--- config.mk ---
export PLATFORM = asap7
export DESIGN_NAME = pc_stack_unit
export DESIGN_NICKNAME = d
export VERILOG_FILES = /design/src/rtl/pc_stack_unit.sv
export SDC_FILE = /design/constraint.sdc
export NUM_CORES = 1
export LEC_CHECK = 0
export BUFFER_PORTS_ARGS = -buffer_cell BUFx2_ASAP7_75t_R
export CAP_MARGIN = 25
export CORE_UTILIZATION = 40
export CORNER = WC
export DETAILED_ROUTE_END_ITERATION = 10
export PLACE_DENSITY = 0.63
export RECOVER_POWER = 100
export SLEW_MARGIN = 20
export SYNTH_ARGS = -nofsm -noshare
export SYNTH_HDL_FRONTEND = slang
export SYNTH_SLANG_ARGS = --single-unit
--- constraint.sdc ---
# times in ps, capacitances in fF
create_clock -name clk -period 750 [get_ports clk]
set_input_delay 75 -clock clk [delete_from_list [all_inputs] [get_ports clk]]
set_output_delay 75 -clock clk [all_outputs]
set_load 3 [all_outputs]
--- src/rtl/pc_stack_unit.sv ---
// Program counter with an integrated LIFO return-address stack.
// Supports increment, jump, relative branch, skip, and call/return.
module pc_stack_unit #(
  parameter int unsigned     WIDTH        = 16,
  parameter int unsigned     DEPTH        = 4,
  parameter logic [WIDTH-1:0] RESET_VECTOR = '0
) (
  input  logic                     clk,
  input  logic                     rst,
  input  logic                     pc_enable,
  input  logic [2:0]               op,
  input  logic [WIDTH-1:0]         bus,
  output logic [WIDTH-1:0]         out,
  output logic [WIDTH-1:0]         tos,
  output logic [$clog2(DEPTH):0]   depth,
  output logic                     stack_full,
  output logic                     stack_empty,
  output logic                     stack_error
);

  localparam int unsigned AW = $clog2(DEPTH);
  localparam int unsigned DW = AW + 1;

  localparam logic [2:0] OP_INC    = 3'd0;
  localparam logic [2:0] OP_JUMP   = 3'd1;
  localparam logic [2:0] OP_BRANCH = 3'd2;
  localparam logic [2:0] OP_CALL   = 3'd3;
  localparam logic [2:0] OP_RET    = 3'd4;
  localparam logic [2:0] OP_SKIP   = 3'd5;

  logic [WIDTH-1:0] out_q, out_d;
  logic [DW-1:0]    depth_q, depth_d;
  logic             err_q, err_d;
  logic [WIDTH-1:0] stack_q [DEPTH];
  logic             push;
  logic [WIDTH-1:0] ret_addr;
  logic [AW-1:0]    top_idx;
  logic [AW-1:0]    wr_idx;

  assign stack_full  = (depth_q == DW'(DEPTH));
  assign stack_empty = (depth_q == '0);
  assign top_idx     = AW'(depth_q - DW'(1));
  assign wr_idx      = AW'(depth_q);
  assign ret_addr    = out_q + WIDTH'(1);

  // tos reads as zero when empty so stale stack contents never leak out
  assign tos = stack_empty ? '0 : stack_q[top_idx];

  always_comb begin
    out_d   = out_q;
    depth_d = depth_q;
    err_d   = err_q;
    push    = 1'b0;
    if (pc_enable) begin
      case (op)
        OP_INC:    out_d = ret_addr;
        OP_JUMP:   out_d = bus;
        // bus is already WIDTH bits, so modular addition is the sign-extended add
        OP_BRANCH: out_d = out_q + bus;
        OP_CALL: begin
          if (stack_full) begin
            out_d = ret_addr;
            err_d = 1'b1;
          end else begin
            push    = 1'b1;
            out_d   = bus;
            depth_d = depth_q + DW'(1);
          end
        end
        OP_RET: begin
          if (stack_empty) begin
            out_d = ret_addr;
            err_d = 1'b1;
          end else begin
            out_d   = tos;
            depth_d = depth_q - DW'(1);
          end
        end
        OP_SKIP:   out_d = out_q + WIDTH'(2);
        default:   out_d = out_q;
      endcase
    end
  end

  always_ff @(posedge clk) begin
    if (rst) begin
      out_q   <= RESET_VECTOR;
      depth_q <= '0;
      err_q   <= 1'b0;
    end else begin
      out_q   <= out_d;
      depth_q <= depth_d;
      err_q   <= err_d;
    end
  end

  // Stack storage needs no reset: entries above depth are never observable
  always_ff @(posedge clk) begin
    if (push && !rst) begin
      stack_q[wr_idx] <= ret_addr;
    end
  end

  assign out         = out_q;
  assign depth       = depth_q;
  assign stack_error = err_q;

endmodule

==> flow_results.org <==
** Timing
- Final count of pins violating max slew :: 0
- Worst Tran Pin Value :: 204 ps
- Final period utilization :: 90.2%
- After routing, the total negative slack on setup checks comes to 0 ps.
- For the final database, setup skew stands at 6.84 ps.
- Measured against its own limit, the worst slew margin works out to 36.3%.
- Fmax achieved :: 1.48 GHz
- Unrepaired setup endpoints after global routing :: no
- Number of hold violations in the final report :: 0
- Final setup slack of the worst path :: 73.6 ps
- For the finished layout, the period the worst path requires is 676 ps.
- Setup violations remaining at the end of the flow were counted as 0.

** Synth
- The commonest cells after synthesis are AO21x1_ASAP7_75t_R (89), DFFHQNx1_ASAP7_75t_R (84), NOR2x1_ASAP7_75t_R (66).
- The synthesized design contains 84 register bits.
- The most common cell in the synthesized netlist is AO21x1_ASAP7_75t_R.
- Sorting the synthesized cells by area gives the leading types as DFFHQNx1_ASAP7_75t_R (27%), AO21x1_ASAP7_75t_R (8.7%), NOR2x1_ASAP7_75t_R (6.4%).
- For this run, the number of Yosys warnings is 1.
- Of all flip-flops after synthesis, the portion carrying an async set or reset was 0%.
- Number of instances in the synthesized netlist :: 756
- In this run the cell area of the synthesized design comes to 89.8 µm².
- For this run, the register share of the synthesized area comes to 27.3%.
- DFFHQNx1_ASAP7_75t_R takes more of the synthesized area than any other cell.
- Fraction of synthesized cell area taken by the top area cell type :: 27.3%
- Number of unique standard cell types used by synthesis :: 39
- Average size of a mapped cell :: 0.119 µm²
- Prevailing post-synth register cell :: DFFHQNx1_ASAP7_75t_R
- The number of nets in the synthesized netlist is 779.

** Setup path
- Maximum fanout encountered on the critical timing path :: 28
- STA puts the critical path data arrival time at 601 ps.
- STA classifies the critical path endpoint as an output port.
- Setup Crit Path Kind :: reg2out
- Critical path cell sequence :: BUFx2 -> INVx1 -> OA211x2 -> NOR2x1 -> NOR2x1 -> BUFx2
- In this run the worst setup path begins at depth[1]$_SDFFE_PP0P_.
- Critical-path top delay cell :: INVx1_ASAP7_75t_R
- Type of element launching the critical path :: flop
- Reg-to-Reg Start :: depth[1]$_SDFFE_PP0P_
- On the worst path, the slowest cell contributes a delay of 107 ps.
- Data on the critical path is required at its endpoint by 675 ps.

** Route
- Detail-routed net length per standard cell :: 2.42 µm
- Using the TritonRoute via totals, the vias-per-cell ratio works out to 7.62.
- In this run the remaining antenna-violating nets after routing total 0.
- Summing over every cut layer, the via total after detailed routing is 6868.
- Aggregate routed wire length :: 2180 µm
- Router iterations before antenna repair :: 4
- Detail Route M3 WL :: 1040 µm
- Sum of M4 wire segment lengths after detailed routing :: 154 µm
- Signal routing reaches up to M5.
- The detailed router finished its first iteration with 202 violations.
- In the final routing, the length of wire on M2 measures 932 µm.
- For this run, design rule violations remaining after detail routing come to 0.

** Clock tree
- The tree built by TritonCTS fans out to 84 sinks.
- CTS root buffer :: BUFx4_ASAP7_75t_R
- The number of gates resized after CTS was 0.
- Clock transition at the register clock pins on the worst setup and hold paths after CTS :: 42 ps
- The longest clock path from root to sink contains 2 buffers.
- Buffers added to address setup during post-CTS repair amount to 0.
- At the later pin of the worst-skew pair, clock insertion delay measures 97 ps.
- For this design, the CTS-stage hold fixing added 0 buffers.
- The H-tree was split into 3 levels.
- TritonCTS built the clock tree.
- Clock tree synthesis inserted a total of 9 buffers.

** Final layout
- For this run, the post-layout net count is 809.
- Relative to the synthesized area, the layout overhead comes to 7.12%.
- Antenna Diode Count :: 0
- Of the cells placed in the final design, the portion with a size suffix greater than 1 is 36.7%.
- Final cell count without fillers :: 901

** Place
- HPWL Detailed :: 1620 µm
- Number of placed instances with taps included :: 883
- OpenSTA, run right after detailed placement, puts the worst setup slack at 180 ps.
- GPL Wtd Cong :: 0.552
- Number of port buffers :: 59

** Global routing
- Sum of overflow across all layers after global routing :: 0
- The first global-routing pass estimated 3310 µm of wire.
- Pin count of the biggest net entering global routing :: 63
- Global-route usage over all layers :: 9.20%
- The number of global-route vias before repair was 5958.

** Die
- 60 I/O pins were placed.
- Measured along the x axis, the die boundary spans 17.0 µm.
- Cell Rows :: 55
- The initial utilization of the core area, before any placement, comes to 40.6%.
- The die covers 288 µm².
- Height of the die :: 17.0 µm
- In this run the standard cell core region covers 221 µm².

** Pwr
- In this run the power density over the cells is 2900 nW/µm².
- Maximum ir drop on the vdd rail :: 1080 µV
- The analysis attributes to cell leakage a power of 1.22 µW.

** Status
- Status :: complete, no violations

** Worst hold path
- Hold path startpoint :: rst
- The min-delay analysis places its worst path in the category in2reg.

** Job
- Max Cap Violations :: 0
## metrics by stage
stage / utilization (%) / hold slack [ps] / cell area (µm²) / power [µW]
6_report: 43.4 / 16.7 / 96.1 / 279
5_1_grt: 43.4 / 10.9 / 96.1 / 287
4_1_cts: 43.4 / 13.6 / 96.0 / 279
3_5_place_dp: 42.5 / 82.1 / 94.1 / 212
3_3_place_gp: 42.5 / 80.4 / 94.1 / 212
2_1_floorplan: - / 67.4 / 89.8 / 199
## state kept, by name, indices dropped and copies added, names as in the netlist
signal	count
stack_q	64
stack_error	1
out	16
depth	3
## cells by family (layout without fill, tap and decap cells)
family | count (synthesis) | count (layout) | synth area share (%)
and+or+nand+nor | 267 | 267 | 26.5
AOI/OAI and AO/OA | 240 | 240 | 30.0
buffers and inverters | 116 | 151 | 7.57
DFF | 84 | 84 | 27.3
xor gates and xnor gates | 42 | 42 | 7.54
adders and majority gates | 7 | 7 | 1.10
## critical path, delay by kind of cell, from the launching register on
kind | cells | cell delay [ps]
AO/OA/AOI/OAI | 1 | 98
AND/OR/NAND/NOR | 2 | 61
buffers and inverters | 3 | 247
flip-flops | 1 | 89
## final timing paths
check / endpoint / slack, ps / cells past startpoint
hold / removal: out[14]$_SDFFE_PP0P_ / 17 / 2
setup reg to reg: out[7]$_SDFFE_PP0P_ / 137 / 8
hold reg to reg: stack_q[3][1]$_DFFE_PP_ / 80 / 1
setup / recovery: tos[9] / 74 / 6
## where the power goes
| part | total, µW | switching (µW) | internal (µW) |
|---|---|---|---|
| Sequential | 125 | 6.76 | 118 |
| Combinational | 83.3 | 41.9 | 40.5 |
| Clock | 70.4 | 38.6 | 31.8 |
## layer usage
metal / GRT usage [%] / vias to the layer above
M1: - / 2675
M2: 22.7 / 3784
M3: 18.0 / 349
M4: 1.98 / 60
M5: 2.02 / 0
M6: 0 / 0
M7: 0 / -
## area by class of cell
cell class / instances / area, µm²
clock buffers: 12 / 1.50
clock inverters: 4 / 0.365
fillers: 1214 / 125
inverters: 65 / 2.84
multi-input cells: 556 / 58.5
flip-flops and latches: 84 / 24.5
well taps: 110 / 3.21
repair buffers: 70 / 5.23
## layout by cell type, fill, tap and decap left out, types with 4 or more instances in the layout
cell type,n
AND3x1_ASAP7_75t_R,28
BUFx4_ASAP7_75t_R,9
AO221x1_ASAP7_75t_R,23
INVx1_ASAP7_75t_R,65
OA21x2_ASAP7_75t_R,36
AOI21x1_ASAP7_75t_R,11
AOI211x1_ASAP7_75t_R,6
BUFx2_ASAP7_75t_R,69
AND2x2_ASAP7_75t_R,57
OR3x1_ASAP7_75t_R,30
NAND2x1_ASAP7_75t_R,51
OR2x2_ASAP7_75t_R,18
AO21x1_ASAP7_75t_R,89
XOR2x2_ASAP7_75t_R,5
DFFHQNx1_ASAP7_75t_R,83
NOR2x1_ASAP7_75t_R,66
OAI21x1_ASAP7_75t_R,12
AO22x1_ASAP7_75t_R,6
OR5x1_ASAP7_75t_R,4
OR4x1_ASAP7_75t_R,6
MAJx2_ASAP7_75t_R,6
AOI22x1_ASAP7_75t_R,4
OA211x2_ASAP7_75t_R,39
AND4x1_ASAP7_75t_R,4
XNOR2x2_ASAP7_75t_R,35
AO32x1_ASAP7_75t_R,5
Power figures use the tool's default switching activity.
